$ cat src/rtl/mips_pkg.sv
// Shared MIPS pipeline types: instruction class and
// scoreboard countdown width.
package mips_pkg;

  typedef enum logic [1:0] {
    CLASS_ALU    = 2'd0,
    CLASS_LOAD   = 2'd1,
    CLASS_MULDIV = 2'd2,
    CLASS_RSVD   = 2'd3
  } class_e;

  localparam int CNT_W = 4;

endpackage

$ cat src/rtl/sb_counter.sv
// One scoreboard countdown: decrements while enabled,
// optionally raised to a new latency (max rule).
import mips_pkg::*;

module sb_counter (
  input  logic             clk,
  input  logic             reset,
  input  logic             i_en,
  input  logic             i_load,
  input  logic [CNT_W-1:0] i_lat,
  output logic [CNT_W-1:0] o_cnt
);

  logic [CNT_W-1:0] r_cnt;
  logic [CNT_W-1:0] w_dec;
  logic [CNT_W-1:0] w_nxt;

  // WAW keeps whichever pending result lands later
  always_comb begin
    w_dec = (r_cnt != '0) ? r_cnt - 1'b1 : r_cnt;
    w_nxt = w_dec;
    if (i_load && (i_lat > w_dec))
      w_nxt = i_lat;
  end

  always_ff @(posedge clk) begin
    if (reset)
      r_cnt <= '0;
    else if (i_en)
      r_cnt <= w_nxt;
  end

  assign o_cnt = r_cnt;

endmodule

$ cat src/rtl/hazard_scoreboard.sv
// Per-register countdown hazard unit beside ID: RAW and
// busy mult/div stalls, kill/hold, saturating stall count.
import mips_pkg::*;

module hazard_scoreboard #(
  parameter int NUM_REGS = 32,
  parameter int REG_W    = 5,
  parameter int LOAD_LAT = 1,
  parameter int MD_LAT   = 4,
  parameter int STAT_W   = 16
) (
  input  logic              clk,
  input  logic              reset,
  input  logic [REG_W-1:0]  Rs_ID,
  input  logic [REG_W-1:0]  Rt_ID,
  input  logic              RsUsed_ID,
  input  logic              RtUsed_ID,
  input  logic [REG_W-1:0]  Dest_ID,
  input  logic              RegWrite_ID,
  input  logic [1:0]        Class_ID,
  input  logic              Kill_ID,
  input  logic              Hold,
  output logic              Stall_IF,
  output logic              Stall_ID,
  output logic              Flush_EX,
  output logic [STAT_W-1:0] StallCount
);

  localparam logic [CNT_W-1:0] LD_L = CNT_W'(LOAD_LAT);
  localparam logic [CNT_W-1:0] MD_L = CNT_W'(MD_LAT);

  class_e            w_cls;
  logic [CNT_W-1:0]  w_cnt [NUM_REGS];
  logic [CNT_W-1:0]  w_md;
  logic [CNT_W-1:0]  w_lat;
  logic              w_rs_hit;
  logic              w_rt_hit;
  logic              w_struct;
  logic              w_hz;
  logic              w_issue;
  logic              w_wr;
  logic [STAT_W-1:0] r_stall;

  assign w_cls = class_e'(Class_ID);

  always_comb begin
    w_lat = '0;
    unique case (w_cls)
      CLASS_LOAD:   w_lat = LD_L;
      CLASS_MULDIV: w_lat = MD_L;
      default:      w_lat = '0;
    endcase
  end

  assign w_rs_hit = RsUsed_ID && (Rs_ID != '0)
                 && (w_cnt[Rs_ID] != '0);
  assign w_rt_hit = RtUsed_ID && (Rt_ID != '0)
                 && (w_cnt[Rt_ID] != '0);
  assign w_struct = (w_cls == CLASS_MULDIV)
                 && (w_md != '0);

  // Hold deliberately stays out of the hazard path
  assign w_hz    = (w_rs_hit | w_rt_hit | w_struct)
                 & ~Kill_ID;
  assign w_issue = ~w_hz & ~Kill_ID & ~Hold;
  assign w_wr    = w_issue & RegWrite_ID
                 & (Dest_ID != '0);

  assign w_cnt[0] = '0;

  for (genvar r = 1; r < NUM_REGS; r++) begin : g_reg
    sb_counter u_cnt (
      .clk    (clk),
      .reset  (reset),
      .i_en   (~Hold),
      .i_load (w_wr && (Dest_ID == REG_W'(r))),
      .i_lat  (w_lat),
      .o_cnt  (w_cnt[r])
    );
  end

  sb_counter u_md (
    .clk    (clk),
    .reset  (reset),
    .i_en   (~Hold),
    .i_load (w_issue && (w_cls == CLASS_MULDIV)),
    .i_lat  (MD_L),
    .o_cnt  (w_md)
  );

  always_ff @(posedge clk) begin
    if (reset)
      r_stall <= '0;
    else if (w_hz && !Hold && (r_stall != '1))
      r_stall <= r_stall + 1'b1;
  end

  assign Stall_IF   = w_hz;
  assign Stall_ID   = w_hz;
  assign Flush_EX   = w_hz;
  assign StallCount = r_stall;

endmodule
$ cat config.mk
export PLATFORM = ihp-sg13g2
export DESIGN_NAME = hazard_scoreboard
export DESIGN_NICKNAME = d
export VERILOG_FILES = /design/src/rtl/mips_pkg.sv /design/src/rtl/sb_counter.sv /design/src/rtl/hazard_scoreboard.sv
export SDC_FILE = /design/constraint.sdc
export NUM_CORES = 1
export LEC_CHECK = 0
export ABC_AREA = 1
export BUFFER_PORTS_ARGS = -buffer_cell sg13g2_buf_2
export CAP_MARGIN = 25
export CORE_MARGIN = 20
export CORE_UTILIZATION = 69
export DETAILED_ROUTE_END_ITERATION = 12
export PLACE_DENSITY = 0.95
export SLEW_MARGIN = 10
export SYNTH_ARGS = -nofsm -noshare
export SYNTH_HDL_FRONTEND = slang
export SYNTH_HIERARCHICAL = 1
export SYNTH_SLANG_ARGS = --single-unit
export TNS_END_PERCENT = 1
$ cat constraint.sdc
create_clock -name clk -period 5.2 [get_ports clk]
set_input_delay 0.78 -clock clk [delete_from_list [all_inputs] [get_ports clk]]
set_output_delay 0.78 -clock clk [all_outputs]
set_load 0.05 [all_outputs]
$ cat ihp-sg13g2_excerpts/config.mk
# From ihp-sg13g2/config.mk (excerpt)
# A value set with ?= is a default, which the design's own settings replace.
export DONT_USE_CELLS += \
sg13g2_lgcp_1 \
sg13g2_sighold \
sg13g2_slgcp_1 \
sg13g2_dfrbp_2
export MIN_ROUTING_LAYER    ?= Metal2
export MAX_ROUTING_LAYER    ?= Metal5
$ cat ihp-sg13g2_excerpts/tech.lef
# From ihp-sg13g2/lef/sg13g2_tech.lef (excerpt)
LAYER Metal2
  TYPE ROUTING ;
  DIRECTION VERTICAL ;
  PITCH 0.48 ;
  WIDTH 0.20 ;
END Metal2
LAYER Metal3
  TYPE ROUTING ;
  DIRECTION HORIZONTAL ;
  PITCH 0.42 ;
  WIDTH 0.20 ;
END Metal3
LAYER Metal4
  TYPE ROUTING ;
  DIRECTION VERTICAL ;
  PITCH 0.48 ;
  WIDTH 0.20 ;
END Metal4
LAYER Metal5
  TYPE ROUTING ;
  DIRECTION HORIZONTAL ;
  PITCH 0.42 ;
  WIDTH 0.20 ;
END Metal5
# From ihp-sg13g2/lef/sg13g2_stdcell.lef (excerpt)
SITE CoreSite
  CLASS CORE ;
  SIZE 0.48 BY 3.78 ;
END CoreSite
$ cat ihp-sg13g2_excerpts/setRC.tcl
# From ihp-sg13g2/setRC.tcl (excerpt)
# Resistance in kohm and capacitance in pF, per um of wire. Final timing uses extracted values instead.
set_layer_rc -layer Metal2 -resistance 2.53519E-03 -capacitance 1.69121E-04
set_layer_rc -layer Metal3 -resistance 1.54329E-03 -capacitance 1.82832E-04
set_layer_rc -layer Metal4 -resistance 6.31424E-04 -capacitance 1.66454E-04
set_layer_rc -layer Metal5 -resistance 6.84051E-04 -capacitance 8.57431E-05
set_wire_rc -signal -resistance 2.07259E-03 -capacitance 1.73072E-04
set_wire_rc -clock -resistance 2.48603E-03 -capacitance 1.44812E-04
$ cat ihp-sg13g2_excerpts/cells.lib
/* Excerpt of the cell library that the flow read, with its values unchanged. Cells: for some kinds
   of gate, the type with the most total area after synthesis of run 1. Some cells of the worst
   setup path after synthesis of run 1 are included. Delay tables are given for some arcs of that
   path, cut to the rows and columns near its slews and loads. Other cells, attributes and tables
   are omitted. */
/* ihp-sg13g2/lib/sg13g2_stdcell_typ_1p20V_25C.lib */
library (sg13g2_stdcell_typ_1p20V_25C) {
  delay_model : table_lookup;
  capacitive_load_unit (1,pf);
  leakage_power_unit : "1pW";
  time_unit : "1ns";
  voltage_unit : "1V";
  nom_temperature : 25;
  nom_voltage : 1.2;
  operating_conditions (sg13g2_stdcell_typ_1p20V_25C) {
    process : 1;
    temperature : 25;
    voltage : 1.2;
  }
  lu_table_template (TIMING_DELAY_7x7ds1) {
    variable_1 : input_net_transition;
    variable_2 : total_output_net_capacitance;
  }
  cell (sg13g2_a21oi_1) {
    area : 9.072;
    cell_leakage_power : 114.477;
    pin (Y) {
      direction : "output";
      function : "!((A1*A2)+B1)";
      max_capacitance : 0.3;
    }
    pin (A1) {
      direction : "input";
      capacitance : 0.00301392;
    }
    pin (A2) {
      direction : "input";
      capacitance : 0.00304949;
    }
    pin (B1) {
      direction : "input";
      capacitance : 0.00287829;
    }
  }
  cell (sg13g2_buf_1) {
    area : 7.2576;
    pin (X) {
      direction : "output";
      function : "A";
      max_capacitance : 0.3;
      timing () {
        related_pin : "A";
        timing_sense : positive_unate;
        timing_type : combinational;
        cell_rise (TIMING_DELAY_7x7ds1) {
          index_1 ("0.3294, 0.6408");
          index_2 ("0.0234, 0.039, 0.0648, 0.108");
          values ( \
            "0.202704, 0.246186, 0.317797, 0.437829", \
            "0.249008, 0.292117, 0.363637, 0.483223" \
          );
        }
      }
    }
    pin (A) {
      direction : "input";
      capacitance : 0.00226339;
    }
  }
  cell (sg13g2_buf_2) {
    area : 9.072;
    pin (X) {
      direction : "output";
      function : "A";
      max_capacitance : 0.6;
      timing () {
        related_pin : "A";
        timing_sense : positive_unate;
        timing_type : combinational;
        cell_rise (TIMING_DELAY_7x7ds1) {
          index_1 ("0.0186, 0.0966");
          index_2 ("0.001, 0.0468");
          values ( \
            "0.0560683, 0.126202", \
            "0.0935084, 0.164723" \
          );
        }
      }
    }
    pin (A) {
      direction : "input";
      capacitance : 0.00261926;
    }
  }
  cell (sg13g2_dfrbpq_1) {
    area : 48.9888;
    cell_leakage_power : 510.516;
    pin (Q) {
      direction : "output";
      function : "IQ";
      max_capacitance : 0.3;
    }
    pin (CLK) {
      direction : "input";
      capacitance : 0.00276968;
    }
    pin (D) {
      direction : "input";
      capacitance : 0.00141962;
    }
    pin (RESET_B) {
      direction : "input";
      capacitance : 0.00508666;
    }
    ff (IQ,IQN) {
      clear : "RESET_B'";
      clocked_on : "CLK";
      next_state : "D";
    }
  }
  cell (sg13g2_inv_1) {
    area : 5.4432;
    cell_leakage_power : 63.0032;
    pin (Y) {
      direction : "output";
      function : "!(A)";
      max_capacitance : 0.3;
    }
    pin (A) {
      direction : "input";
      capacitance : 0.00286745;
    }
  }
  cell (sg13g2_nand2_1) {
    area : 7.2576;
    cell_leakage_power : 81.2456;
    pin (Y) {
      direction : "output";
      function : "!(A*B)";
      max_capacitance : 0.3;
    }
    pin (A) {
      direction : "input";
      capacitance : 0.00288593;
    }
    pin (B) {
      direction : "input";
      capacitance : 0.00297812;
    }
  }
  cell (sg13g2_nand2b_1) {
    area : 9.072;
    pin (Y) {
      direction : "output";
      function : "!(!A_N*B)";
      max_capacitance : 0.3;
      timing () {
        related_pin : "B";
        timing_sense : negative_unate;
        timing_type : combinational;
        cell_fall (TIMING_DELAY_7x7ds1) {
          index_1 ("1.263, 2.5074");
          index_2 ("0.001, 0.0234, 0.039");
          values ( \
            "0.15409, 0.447406, 0.570418", \
            "0.205912, 0.609021, 0.783527" \
          );
        }
      }
    }
    pin (A_N) {
      direction : "input";
      capacitance : 0.00224218;
    }
    pin (B) {
      direction : "input";
      capacitance : 0.00302537;
    }
  }
  cell (sg13g2_nand3_1) {
    area : 9.072;
    pin (Y) {
      direction : "output";
      function : "!(A*B*C)";
      max_capacitance : 0.3;
      timing () {
        related_pin : "C";
        timing_sense : negative_unate;
        timing_type : combinational;
        cell_rise (TIMING_DELAY_7x7ds1) {
          index_1 ("0.0966, 0.174, 0.3294, 0.6408");
          index_2 ("0.001, 0.0234");
          values ( \
            "0.0617536, 0.139592", \
            "0.0792797, 0.175198", \
            "0.102656, 0.231595", \
            "0.132787, 0.314283" \
          );
        }
      }
    }
    pin (A) {
      direction : "input";
      capacitance : 0.00287977;
    }
    pin (B) {
      direction : "input";
      capacitance : 0.00300949;
    }
    pin (C) {
      direction : "input";
      capacitance : 0.00297917;
    }
  }
  cell (sg13g2_nor2_1) {
    area : 7.2576;
    cell_leakage_power : 82.9235;
    pin (Y) {
      direction : "output";
      function : "!(A+B)";
      max_capacitance : 0.3;
    }
    pin (A) {
      direction : "input";
      capacitance : 0.00304068;
    }
    pin (B) {
      direction : "input";
      capacitance : 0.00291906;
    }
  }
  cell (sg13g2_nor2b_1) {
    area : 9.072;
    pin (Y) {
      direction : "output";
      function : "!(A+!B_N)";
      max_capacitance : 0.3;
      timing () {
        related_pin : "B_N";
        timing_sense : positive_unate;
        timing_type : combinational;
        cell_rise (TIMING_DELAY_7x7ds1) {
          index_1 ("0.0186, 0.0966");
          index_2 ("0.039, 0.0648, 0.108, 0.18, 0.3");
          values ( \
            "0.292994, 0.441362, 0.689935, 1.10338, 1.79305", \
            "0.327056, 0.475574, 0.724119, 1.13847, 1.82787" \
          );
        }
      }
    }
    pin (A) {
      direction : "input";
      capacitance : 0.00292348;
    }
    pin (B_N) {
      direction : "input";
      capacitance : 0.00226593;
    }
  }
}
Use of the excerpt's cells after synthesis of run 1
{"cell": "dfrbpq_1", "count": 144, "area_um2": 7054.4}
{"cell": "nand2_1", "count": 554, "area_um2": 4020.7}
{"cell": "nand3_1", "count": 300, "area_um2": 2721.6}
{"cell": "inv_1", "count": 334, "area_um2": 1818.0}
{"cell": "a21oi_1", "count": 184, "area_um2": 1669.2}
{"cell": "nor2_1", "count": 122, "area_um2": 885.4}
{"cell": "nor2b_1", "count": 88, "area_um2": 798.3}
{"cell": "nand2b_1", "count": 12, "area_um2": 108.9}
{"cell": "buf_2", "count": 8, "area_um2": 72.6}
{"cell": "buf_1", "count": 9, "area_um2": 65.3}
{"cell": "types not in the excerpt (20)", "count": 457, "area_um2": 4918.1}
{"cell": "total", "count": 2212, "area_um2": 24132.6}

Slew, load and delay along the worst setup path after synthesis of run 1
Ideal clock, no wire load.
{"block": "synth_path_start", "path_type": "input -> output", "port_arrival_ns": 0.7800}
{"cell": "nor2b_1", "arc": "B_N to Y", "edges": "rise to rise", "input_slew_ns": 0.0000, "load_cap_pF": 0.2861, "cell_delay_ns": 1.7047}
{"cell": "nand2b_1", "arc": "B to Y", "edges": "rise to fall", "input_slew_ns": 2.3176, "load_cap_pF": 0.0029, "cell_delay_ns": 0.2301}
{"cell": "nand3_1", "arc": "C to Y", "edges": "fall to rise", "input_slew_ns": 0.2270, "load_cap_pF": 0.0027, "cell_delay_ns": 0.0952}
{"cell": "buf_2", "arc": "A to X", "edges": "rise to rise", "input_slew_ns": 0.0690, "load_cap_pF": 0.0256, "cell_delay_ns": 0.1184}
{"cell": "nor2b_1", "arc": "B_N to Y", "edges": "rise to rise", "input_slew_ns": 0.0641, "load_cap_pF": 0.0546, "cell_delay_ns": 0.4026}
{"cell": "buf_1", "arc": "A to X", "edges": "rise to rise", "input_slew_ns": 0.4584, "load_cap_pF": 0.0500, "cell_delay_ns": 0.2957}
{"block": "synth_path_end", "arrival_time_ns": 3.6266, "required_ns": 4.4200, "path_slack_ns": 0.7934}

==> results of run 1 <==
per-layer routing:
metal,GRT usage,vias up
Metal1,-,7761
Metal3,0.191,1012
Metal4,0.0136,15
Metal5,0,-
Metal2,0.391,6896
worst max-delay path: stages:
cell and delay [ps]:
buf_2 100, inv_1 140, nor2_2 190, inv_1 110, nor2_1 90, nor2b_1 40
nand2_1 40, nand2_1 50, nor2b_1 70, nor2b_1 60, nand2_1 60, nand2_1 50
nand2_1 50, nand3_1 50, buf_1 220, nor2b_1 210, buf_2 180
worst max path at each step:
stage,slack [ps],depth (start not counted),endpoint
after detailed placement,1790,23,g_reg[24].u_cnt/o_cnt[1]
after floorplan,790,6,Stall_ID
after global placement,1980,23,g_reg[24].u_cnt/o_cnt[2]
final,1910,17,Stall_ID
after CTS,1980,17,Stall_ID
after global routing,1740,17,Stall_ID
sequential cells by signal, summed over array words and instances (netlist names):
name and flops:
u_md/o_cnt 4, StallCount 16, g.u_cnt/o_cnt 124
layout make-up:
class	count	area (sq um)
Clock inverter	16	87.1
Tie cell	309	2240
Clock buffer	49	1500
Sequential cell	144	7050
Timing Repair Buffer	129	1010
Fill cell	1368	5390
Inverter	334	1820
Multi-Input combinational cell	1679	14800
logic make-up after synthesis:
family	Yosys count	share of synthesized area
AO/OA/AOI/OAI	291	0.115
other	34	0.0102
AND/OR/NAND/NOR	1351	0.475
flip-flops	144	0.292
XOR/XNOR	37	0.0223
buffers and inverters	355	0.0855
cells in the final DEF, fill, tap and decap left out, types with 43 or more instances in the layout:
cell type / Yosys / routed
nor2_2: 76 / 76
nor2_1: 122 / 122
nor2b_1: 88 / 88
a22oi_1: 68 / 68
nor3_1: 43 / 43
a21oi_1: 184 / 184
tiehi: 33 / 147
tielo: 1 / 162
buf_1: 9 / 87
dfrbpq_1: 144 / 144
inv_1: 334 / 350
nand2_1: 554 / 554
nand2_2: 129 / 129
nand3_1: 300 / 300
power by group:
| group | internal, mW | switching [mW] |
|---|---|---|
| clock | 0.921 | 0.430 |
| combinational | 0.0824 | 0.194 |
| sequential | 1.51 | 0.00910 |
metrics by stage:
step	instances	setup WS (ps)
after floorplan	2487	793
after global placement	2595	1980
after detailed placement	2595	1790
after CTS	2660	1980
after global routing	2660	1740
final	2660	1910
==> qor.csv, run 1 <==
stage;metric;value;unit
critical_path;cp-startpoint;Rt_ID[0];
grt;overflow;0;
logic_synthesis;synth-seq-area-share;0.292;
finish;drive_above_1_share;0.115;
cts;h-tree-depth;5;
drt;antenna_left;0;
drt;dr_wl_metal4;6240;microns
hold_path;min_path_cells;2;
pwr;p_leak;506;nW
logic_synthesis;synthCells;2212;
grt;grt_first_pass_wirelength;89600;microns
grt;grt_pass1_vias;14500;
drt;drt_pre_antenna_iters;5;
critical_path;crit_type;input pin to output pin;
critical_path;r2r.worst_path.cells;20;
logic_synthesis;synth.cell_area;0.0241;sq mm
critical_path;reg2reg_to;g_reg[24].u_cnt/o_cnt[1];
logic_synthesis;synthDistinctLibCells;30;
critical_path;r2r_start;g_reg[17].u_cnt/o_cnt[0];
cts;cts_setup_buffers;0;
finish;utilization;0.841;
hold_path;whs_endpoint;g_reg[4].u_cnt/o_cnt[2];
cts;cts_resized;0;
critical_path;regToRegSetupSlack;2330;ps
critical_path;critPathCaptureType;output pin;
cts;clock_sinks;144;
cts;ctsHoldBuffers;0;
drt;viasPerCell;5.90;
sta;finClkSkew;14.5;ps
critical_path;arrival;2510;ps
floorplan;rows;48;
logic_synthesis;yosysTopAreaCell;dfrbpq_1;
cts;clk_pin_slew;20;ps
logic_synthesis;synth_seq_cells;144;
critical_path;worst_setup_path_start_kind;input pin;
sta;holdWs;333;ps
drt;route.detailed.drc;0;
drt;drt_iter0_drc;1388;
sta;period_share;0.632;
grt;antenna_found_initial;0;
floorplan;dieHeight;227;microns
sta;worstMarginPinSlew;502;ps
drt;wl_metal2;27600;microns
placed_design;dp_hpwl;41300;microns
critical_path;critPathRequiredTime;4420;ps
floorplan;core-area;0.0339;sq mm
drt;dr_total_vias;15700;
finish;synthToLayoutAreaGrowth;18.0;%
logic_synthesis;avgSynthCellArea;10.9;sq um
sta;report.final.slew_viol_count;0;
sta;setup_violations;0;
sta;hold_violations;0;
hold_path;hold_path.class;flip-flop to flip-flop;
logic_synthesis;synth_commonest_cells;554 x nand2_1, 334 x inv_1, 300 x nand3_1;
outcome;status;complete, but fails checks;
drt;maxUsedRoutingLayer;Metal5;
logic_synthesis;netlist_top_cells_area;dfrbpq_1 29%, nand2_1 17%, nand3_1 11%;
logic_synthesis;yosysMostFrequentCell;nand2_1;
drt;metal3_wirelength;21200;microns
logic_synthesis;yosys.area.top_type_share;0.292;
pwr;irDropWorstVdd;0.00888;V
logic_synthesis;ys_warn_count;35;
floorplan;start_util;0.712;
sta;tns;0;ps
floorplan;tap_cells;0;
sta;relSlewSlack;0.800;
sta;fmax;0.304;GHz
floorplan;ios;43;
floorplan;die_x;227;microns
finish;antenna_cells;0;
sta;drv_fanout;1;
cts;cts_tree;built;
drt;totalWireLength;55100;microns
logic_synthesis;ys.flop_type;dfrbpq_1;
sta;rsz0062_at_grt;false;
flow_run;maxCapViolCount;0;
placed_design;gp_congestion;0.518;
cts;clk_path_buf_depth;3;
finish;design_area;0.0285;sq mm
floorplan;die_area;0.0515;sq mm
pwr;power;3.15;mW
cts;cts-root-buf;buf_8;
outcome;violations;fanout limit;
drt;wire_per_inst;20.7;microns
cts;clock_latency;380;ps
pwr;p_per_area;111;mW/mm^2
placed_design;portBuffers;42;
cts;cts_inserted_buffers;49;
hold_path;worst_hold_startpoint;g_reg[4].u_cnt/o_cnt[2];
sta;period_minus_slack;3290;ps
grt;track_usage;0.143;
placed_design;post_dp_cell_area;0.0269;sq mm
grt;grt_max_degree;17;
critical_path;worstPathMaxFanout;8;
finish;layout.nets;2670;
(Power assumes the default switching activity.)
==> inputs of run 2 (changes only) <==
CORE_UTILIZATION = 64   (was 69)
PLACE_DENSITY = 0.92   (was 0.95)
clock period = 3.3 ns   (was 5.2 ns; I/O delays follow)
==> run 2 against run 1 <==
Net effect: the flow still finishes with violations (fanout limit); flip-flop and latch count did not move; clock power rose by 57%; hold slack got worse by 25 ps; sequential power rose by 58%; routed wire length fell by 8.7%; non-clock buffer count rose by 6.
==> qor.csv, run 2 (synthesized netlist as in run 1, its figures left out) <==
stage;metric;value;unit
outcome;status;complete, but fails checks;
outcome;violations;fanout limit;
drt;antenna_left;0;
pwr;p_per_area;173;mW/mm^2
grt;grt_max_degree;17;
pwr;p_leak;659;nW
placed_design;portBuffers;42;
cts;cts-root-buf;buf_8;
grt;track_usage;0.121;
floorplan;start_util;0.659;
critical_path;crit_type;flip-flop to flip-flop;
critical_path;critPathRequiredTime;3550;ps
finish;multi_input_area;0.0148;sq mm
sta;fmax;0.362;GHz
grt;overflow;0;
floorplan;die_x;234;microns
hold_path;hold_path.class;input pin to flip-flop;
sta;tns;0;ps
drt;dr_total_vias;15100;
sta;rsz0062_at_grt;false;
finish;ff_latch_area;0.00705;sq mm
finish;largest_reg_flops;124;
floorplan;ios;43;
sta;drv_fanout;1;
finish;mostFrequentLayoutCell;nand2_1;
placed_design;dp_hpwl;39600;microns
critical_path;r2r_start;g_reg[17].u_cnt/o_cnt[0];
hold_path;min_path_cells;2;
finish;fill_cells;1648;
grt;grt_first_pass_wirelength;82300;microns
cts;h-tree-depth;5;
critical_path;critPathCaptureType;flip-flop;
sta;finClkSkew;26.1;ps
finish;final_cell_mix;554 x nand2_1, 350 x inv_1, 300 x nand3_1;
cts;clk_path_buf_depth;3;
floorplan;core-area;0.0367;sq mm
drt;drt_pre_antenna_iters;4;
drt;drt_iter0_drc;1219;
drt;viasPerCell;5.65;
critical_path;reg2reg_to;g_reg[25].u_cnt/o_cnt[1];
drt;wire_per_inst;18.9;microns
critical_path;worst_setup_path_start_kind;flip-flop;
critical_path;arrival;3010;ps
grt;grt_pass1_vias;13900;
cts;cts_resized;0;
grt;antenna_found_initial;0;
placed_design;gp_congestion;0.522;
floorplan;tap_cells;0;
cts;cts_tree;built;
critical_path;worstPathMaxFanout;8;
sta;relSlewSlack;0.806;
critical_path;regToRegSetupSlack;540;ps
drt;totalWireLength;50300;microns
cts;cts_inserted_buffers;49;
sta;hold_violations;0;
critical_path;cp-startpoint;g_reg[17].u_cnt/o_cnt[0];
drt;route.detailed.drc;0;
floorplan;die_area;0.0548;sq mm
pwr;power;4.94;mW
floorplan;rows;50;
finish;antenna_cells;0;
pwr;irDropWorstVdd;0.00948;V
cts;clock_latency;390;ps
critical_path;r2r.worst_path.cells;20;
flow_run;maxCapViolCount;0;
critical_path;critPathCapture;g_reg[25].u_cnt/o_cnt[1];
finish;layout.nets;2676;
floorplan;dieHeight;234;microns
sta;period_share;0.837;
finish;drive_above_1_share;0.116;
cts;ctsHoldBuffers;0;
sta;report.final.slew_viol_count;0;
sta;worstMarginPinSlew;486;ps
sta;period_minus_slack;2760;ps
sta;setup_violations;0;
finish;synthToLayoutAreaGrowth;18.3;%
cts;clock_sinks;144;
cts;cts_setup_buffers;0;
cts;clk_pin_slew;30;ps
==> run 2: worst max-delay path: stages (launching register included) <==
cell,delay (ps)
dfrbpq_1,230
nor4_1,440
nor2_1,90
nor2_1,80
nand2_1,70
nand2_1,50
nand2_1,50
nand2_1,50
nand2_1,70
nand2_1,40
nand3_1,90
nor2b_1,90
nand2_1,100
buf_1,160
buf_4,130
nor3_1,300
nor2b_1,270
nand2_2,100
nand2_1,40
nand3_1,70
a21oi_1,80
==> run 2: power by group <==
| part | internal, mW | total (mW) | switching (mW) |
|---|---|---|---|
| sequential | 2.39 | 2.40 | 0.0137 |
| clock | 1.45 | 2.12 | 0.664 |
| combinational | 0.131 | 0.428 | 0.296 |
==> run 2: metal layers <==
| layer | wire length, microns | global-route usage | vias up |
|---|---|---|---|
| Metal1 | - | - | 7768 |
| Metal2 | 25700 | 0.319 | 6538 |
| Metal3 | 20200 | 0.176 | 751 |
| Metal4 | 4400 | 0.00608 | 8 |
| Metal5 | 44 | 0.000126 | - |
==> run 2: through the flow <==
| step | hold slack, ps | area, sq um | setup slack [ps] | util | instances |
|---|---|---|---|---|---|
| 2_1_floorplan | 298 | 26100 | 356 | - | 2487 |
| 3_3_place_gp | 321 | 27000 | 428 | 0.735 | 2601 |
| 3_5_place_dp | 323 | 27000 | 273 | 0.735 | 2601 |
| 4_1_cts | 292 | 28500 | 599 | 0.779 | 2666 |
| 5_1_grt | 267 | 28500 | 301 | 0.779 | 2666 |
| 6_report | 308 | 28500 | 537 | 0.779 | 2666 |
==> run 2: final cells by class <==
| class | instances | share of cell area |
|---|---|---|
| clock buffer | 49 | 0.0527 |
| clock inverter | 16 | 0.00305 |
| inverter | 334 | 0.0637 |
| multi-input combinational | 1679 | 0.518 |
| sequential | 144 | 0.247 |
| tie | 309 | 0.0786 |
| timing repair buffer | 135 | 0.0373 |
==> run 2: worst min-delay path by stage <==
stage                                         from  slack, ps                  endpoint
after floorplan           g_reg[26].u_cnt/o_cnt[2]        300  g_reg[26].u_cnt/o_cnt[2]
after global placement    g_reg[30].u_cnt/o_cnt[2]        320  g_reg[30].u_cnt/o_cnt[2]
final                                        reset        310             u_md/o_cnt[1]
after detailed placement  g_reg[26].u_cnt/o_cnt[2]        320  g_reg[26].u_cnt/o_cnt[2]
after global routing                         reset        270             u_md/o_cnt[0]
after CTS                                    reset        290             u_md/o_cnt[1]
==> inputs of run 3 (changes only) <==
ABC_AREA = 0   (was 1)
CORE_UTILIZATION = 65   (was 64)
PLACE_DENSITY = 0.93   (was 0.92)
clock period = 2.7 ns   (was 3.3 ns; I/O delays follow)
==> run 3 against run 2 <==
Net effect: the run still ends with fanout limit unresolved; sequential power increased by 22%; critical path depth fell by 9; setup slack worse by 440 ps; register-to-register slack got worse by 430 ps; non-clock buffer count grew 117.
==> qor.csv, run 3 <==
stage;metric;value;unit
placed_design;dp_hpwl;41200;microns
placed_design;gp_congestion;0.483;
drt;drt_iter0_drc;1778;
sta;tns;0;ps
hold_path;hold_path.class;input pin to flip-flop;
floorplan;dieHeight;234;microns
cts;clock_latency;380;ps
sta;worstMarginPinSlew;445;ps
critical_path;critPathRequiredTime;2300;ps
cts;cts-root-buf;buf_8;
outcome;status;complete, but fails checks;
floorplan;core-area;0.0366;sq mm
logic_synthesis;synthCells;1847;
floorplan;ios;43;
placed_design;portBuffers;42;
drt;route.detailed.drc;0;
finish;utilization;0.823;
logic_synthesis;synth_seq_cells;144;
sta;drv_fanout;1;
outcome;violations;fanout limit;
finish;largest_reg_flops;124;
pwr;power;6.23;mW
drt;viasPerCell;6.62;
critical_path;worstPathMaxFanout;8;
drt;wire_per_inst;25.5;microns
cts;h-tree-depth;5;
floorplan;start_util;0.668;
pwr;p_comb_frac;0.102;
critical_path;cp-startpoint;g_reg[8].u_cnt/o_cnt[3];
critical_path;critPathSlowestCell;nor4_2;
finish;synthToLayoutAreaGrowth;23.2;%
critical_path;reg2reg_to;g_reg[27].u_cnt/o_cnt[0];
pwr;pwr-share-clk;0.427;
grt;overflow;0;
placed_design;dp.cells;2389;
drt;dr_wl_metal4;8920;microns
critical_path;cp_cell_sequence;nor4_2, a221oi_1, a22oi_1, nand4_1, and4_2, nor4_2, buf_4, buf_1, buf_2, nor2_1, buf_2;
critical_path;r2r.worst_path.cells;13;
pwr;p_sw_frac;0.211;
logic_synthesis;synth.cell_area;0.0244;sq mm
finish;multi_input_area;0.0157;sq mm
drt;metal3_wirelength;23000;microns
critical_path;regToRegSetupSlack;110;ps
grt;grt_first_pass_wirelength;95000;microns
grt;grt_max_degree;17;
logic_synthesis;ys_warn_count;35;
cts;clk_pin_slew;30;ps
sta;hold_violations;0;
sta;report.final.slew_viol_count;0;
drt;wl_metal2;30600;microns
pwr;p_per_area;207;mW/mm^2
hold_path;min_path_cells;2;
pwr;p_switching;1.32;mW
critical_path;arrival;2190;ps
critical_path;critPathBufInv;4;
logic_synthesis;netlist_top_cells_area;dfrbpq_1 29%, mux2_1 11%, o21ai_1 7.7%;
finish;mostFrequentLayoutCell;inv_1;
grt;grt_pass1_vias;14300;
critical_path;cpLargestDelayFamily;simple AND/OR/NAND/NOR gates;
critical_path;r2r_start;g_reg[8].u_cnt/o_cnt[3];
critical_path;worst_setup_path_start_kind;flip-flop;
finish;antenna_cells;0;
logic_synthesis;ys.flop_type;dfrbpq_1;
cts;cts_inserted_buffers;49;
sta;period_share;0.962;
drt;totalWireLength;62700;microns
finish;ff_latch_area;0.00706;sq mm
finish;final_cell_mix;255 x inv_1, 208 x o21ai_1, 195 x tielo;
logic_synthesis;yosysMostFrequentCell;inv_1;
finish;drive_above_1_share;0.106;
pwr;p_leak;621;nW
drt;drt_pre_antenna_iters;5;
sta;holdWs;283;ps
grt;antenna_found_initial;0;
floorplan;die_x;234;microns
floorplan;rows;50;
cts;clock_sinks;144;
hold_path;whs_endpoint;g_reg[28].u_cnt/o_cnt[2];
sta;setup_violations;0;
logic_synthesis;synth_commonest_cells;240 x inv_1, 208 x o21ai_1, 144 x dfrbpq_1;
critical_path;critPathCaptureType;output pin;
finish;fill_cells;1330;
grt;track_usage;0.144;
sta;relSlewSlack;0.823;
logic_synthesis;synthDistinctLibCells;39;
logic_synthesis;yosysTopAreaCell;dfrbpq_1;
cts;clk_path_buf_depth;3;
sta;period_minus_slack;2600;ps
finish;layout.nets;2464;
sta;fmax;0.385;GHz
drt;dr_total_vias;16300;
hold_path;worst_hold_startpoint;reset;
pwr;p_int;4.91;mW
logic_synthesis;yosys.area.top_type_share;0.289;
floorplan;tap_cells;0;
floorplan;die_area;0.0547;sq mm
cts;cts_tree;built;
logic_synthesis;avgSynthCellArea;13.2;sq um
pwr;seq_power_share;0.471;
sta;finClkSkew;9.76;ps
finish;final-instance-count-excl-fill;2454;
critical_path;crit_type;flip-flop to output pin;
drt;antenna_left;0;
critical_path;max_stage_delay;280;ps
cts;ctsHoldBuffers;0;
flow_run;maxCapViolCount;0;
logic_synthesis;synth-seq-area-share;0.289;
pwr;irDropWorstVdd;0.00798;V
-- run 3: cell count changes in the layout (fill, tap and decap cells not counted), moves of 44 or more --
cell | before | now
nand2_1 | 554 | 112
nand3_1 | 300 | 76
o21ai_1 | 38 | 208
mux2_1 | 0 | 142
nand2_2 | 129 | 0
a21o_1 | 1 | 128
a21oi_1 | 184 | 73
buf_1 | 91 | 193
a21oi_2 | 0 | 96
inv_1 | 350 | 255
nor3_1 | 43 | 110
nor2_1 | 122 | 78
nor2_2 | 76 | 32
-- run 3: worst reg2reg max path: stages (launching register included) --
cell and delay (ps):
dfrbpq_1 220, nor4_2 280, a221oi_1 160, a22oi_1 140, nand4_1 160, and4_2 130, nor4_2 150, buf_4 150
nand3_1 290, nor2_1 200, o21ai_1 120, a21oi_2 150, mux2_1 210, a21oi_2 100
-- run 3: stage by stage --
| stage | area (sq um) | setup slack (ps) |
|---|---|---|
| 2_1_floorplan | 26700 | -361 |
| 3_3_place_gp | 28400 | 180 |
| 3_5_place_dp | 28400 | 122 |
| 4_1_cts | 30000 | 3.60 |
| 5_1_grt | 30100 | -29.1 |
| 6_report | 30100 | 102 |
-- run 3: power groups by stage --
stage / sequential (mW) / combinational (mW) / clock [mW]
after floorplan: 2.97 / 0.411 / 0
after global placement: 2.95 / 0.556 / 0
after detailed placement: 2.95 / 0.580 / 0
after CTS: 2.93 / 0.592 / 2.63
after global routing: 2.93 / 0.689 / 2.76
final: 2.93 / 0.637 / 2.66
-- run 3: cells by family after synthesis --
logic type / after synthesis / synth area share
and+or+nand+nor: 680 / 0.253
muxes: 150 / 0.118
other: 34 / 0.0101
AOI/OAI and AO/OA: 579 / 0.266
buffers and inverters: 260 / 0.0636
DFF: 144 / 0.289
-- run 3: timing repair --
| item | in CTS | in global routing |
|---|---|---|
| setup buffers | 0 | 0 |
| setup endpoints to repair | 3 | 10 |
| gates cloned | 0 | 0 |
| gates resized for setup | 1 | 16 |
| pin swaps | 0 | 2 |
-- run 3: metal layers --
| metal | global-route usage | share of wire | vias to the layer above |
|---|---|---|---|
| Metal1 | - | - | 7543 |
| Metal2 | 0.391 | 0.49 | 7276 |
| Metal3 | 0.187 | 0.37 | 1408 |
| Metal4 | 0.0232 | 0.14 | 27 |
| Metal5 | 0 | 0.0014 | - |
-- run 3: worst max-delay path by stage --
stage	endpoint	slack, ps	cells after the start
2_1_floorplan	Stall_ID	-360	7
3_3_place_gp	g_reg[7].u_cnt/o_cnt[0]	180	16
3_5_place_dp	g_reg[3].u_cnt/o_cnt[0]	120	16
4_1_cts	Stall_ID	4	11
5_1_grt	Stall_ID	-30	12
6_report	Stall_IF	100	11
-- run 3: cell type report --
| type | count | share of cell area |
|---|---|---|
| Multi-Input combinational cell | 1409 | 0.521 |
| Sequential cell | 144 | 0.235 |
| Tie cell | 343 | 0.0828 |
| Timing Repair Buffer | 252 | 0.0652 |
| Clock buffer | 49 | 0.0500 |
| Inverter | 241 | 0.0437 |
| Clock inverter | 16 | 0.00290 |
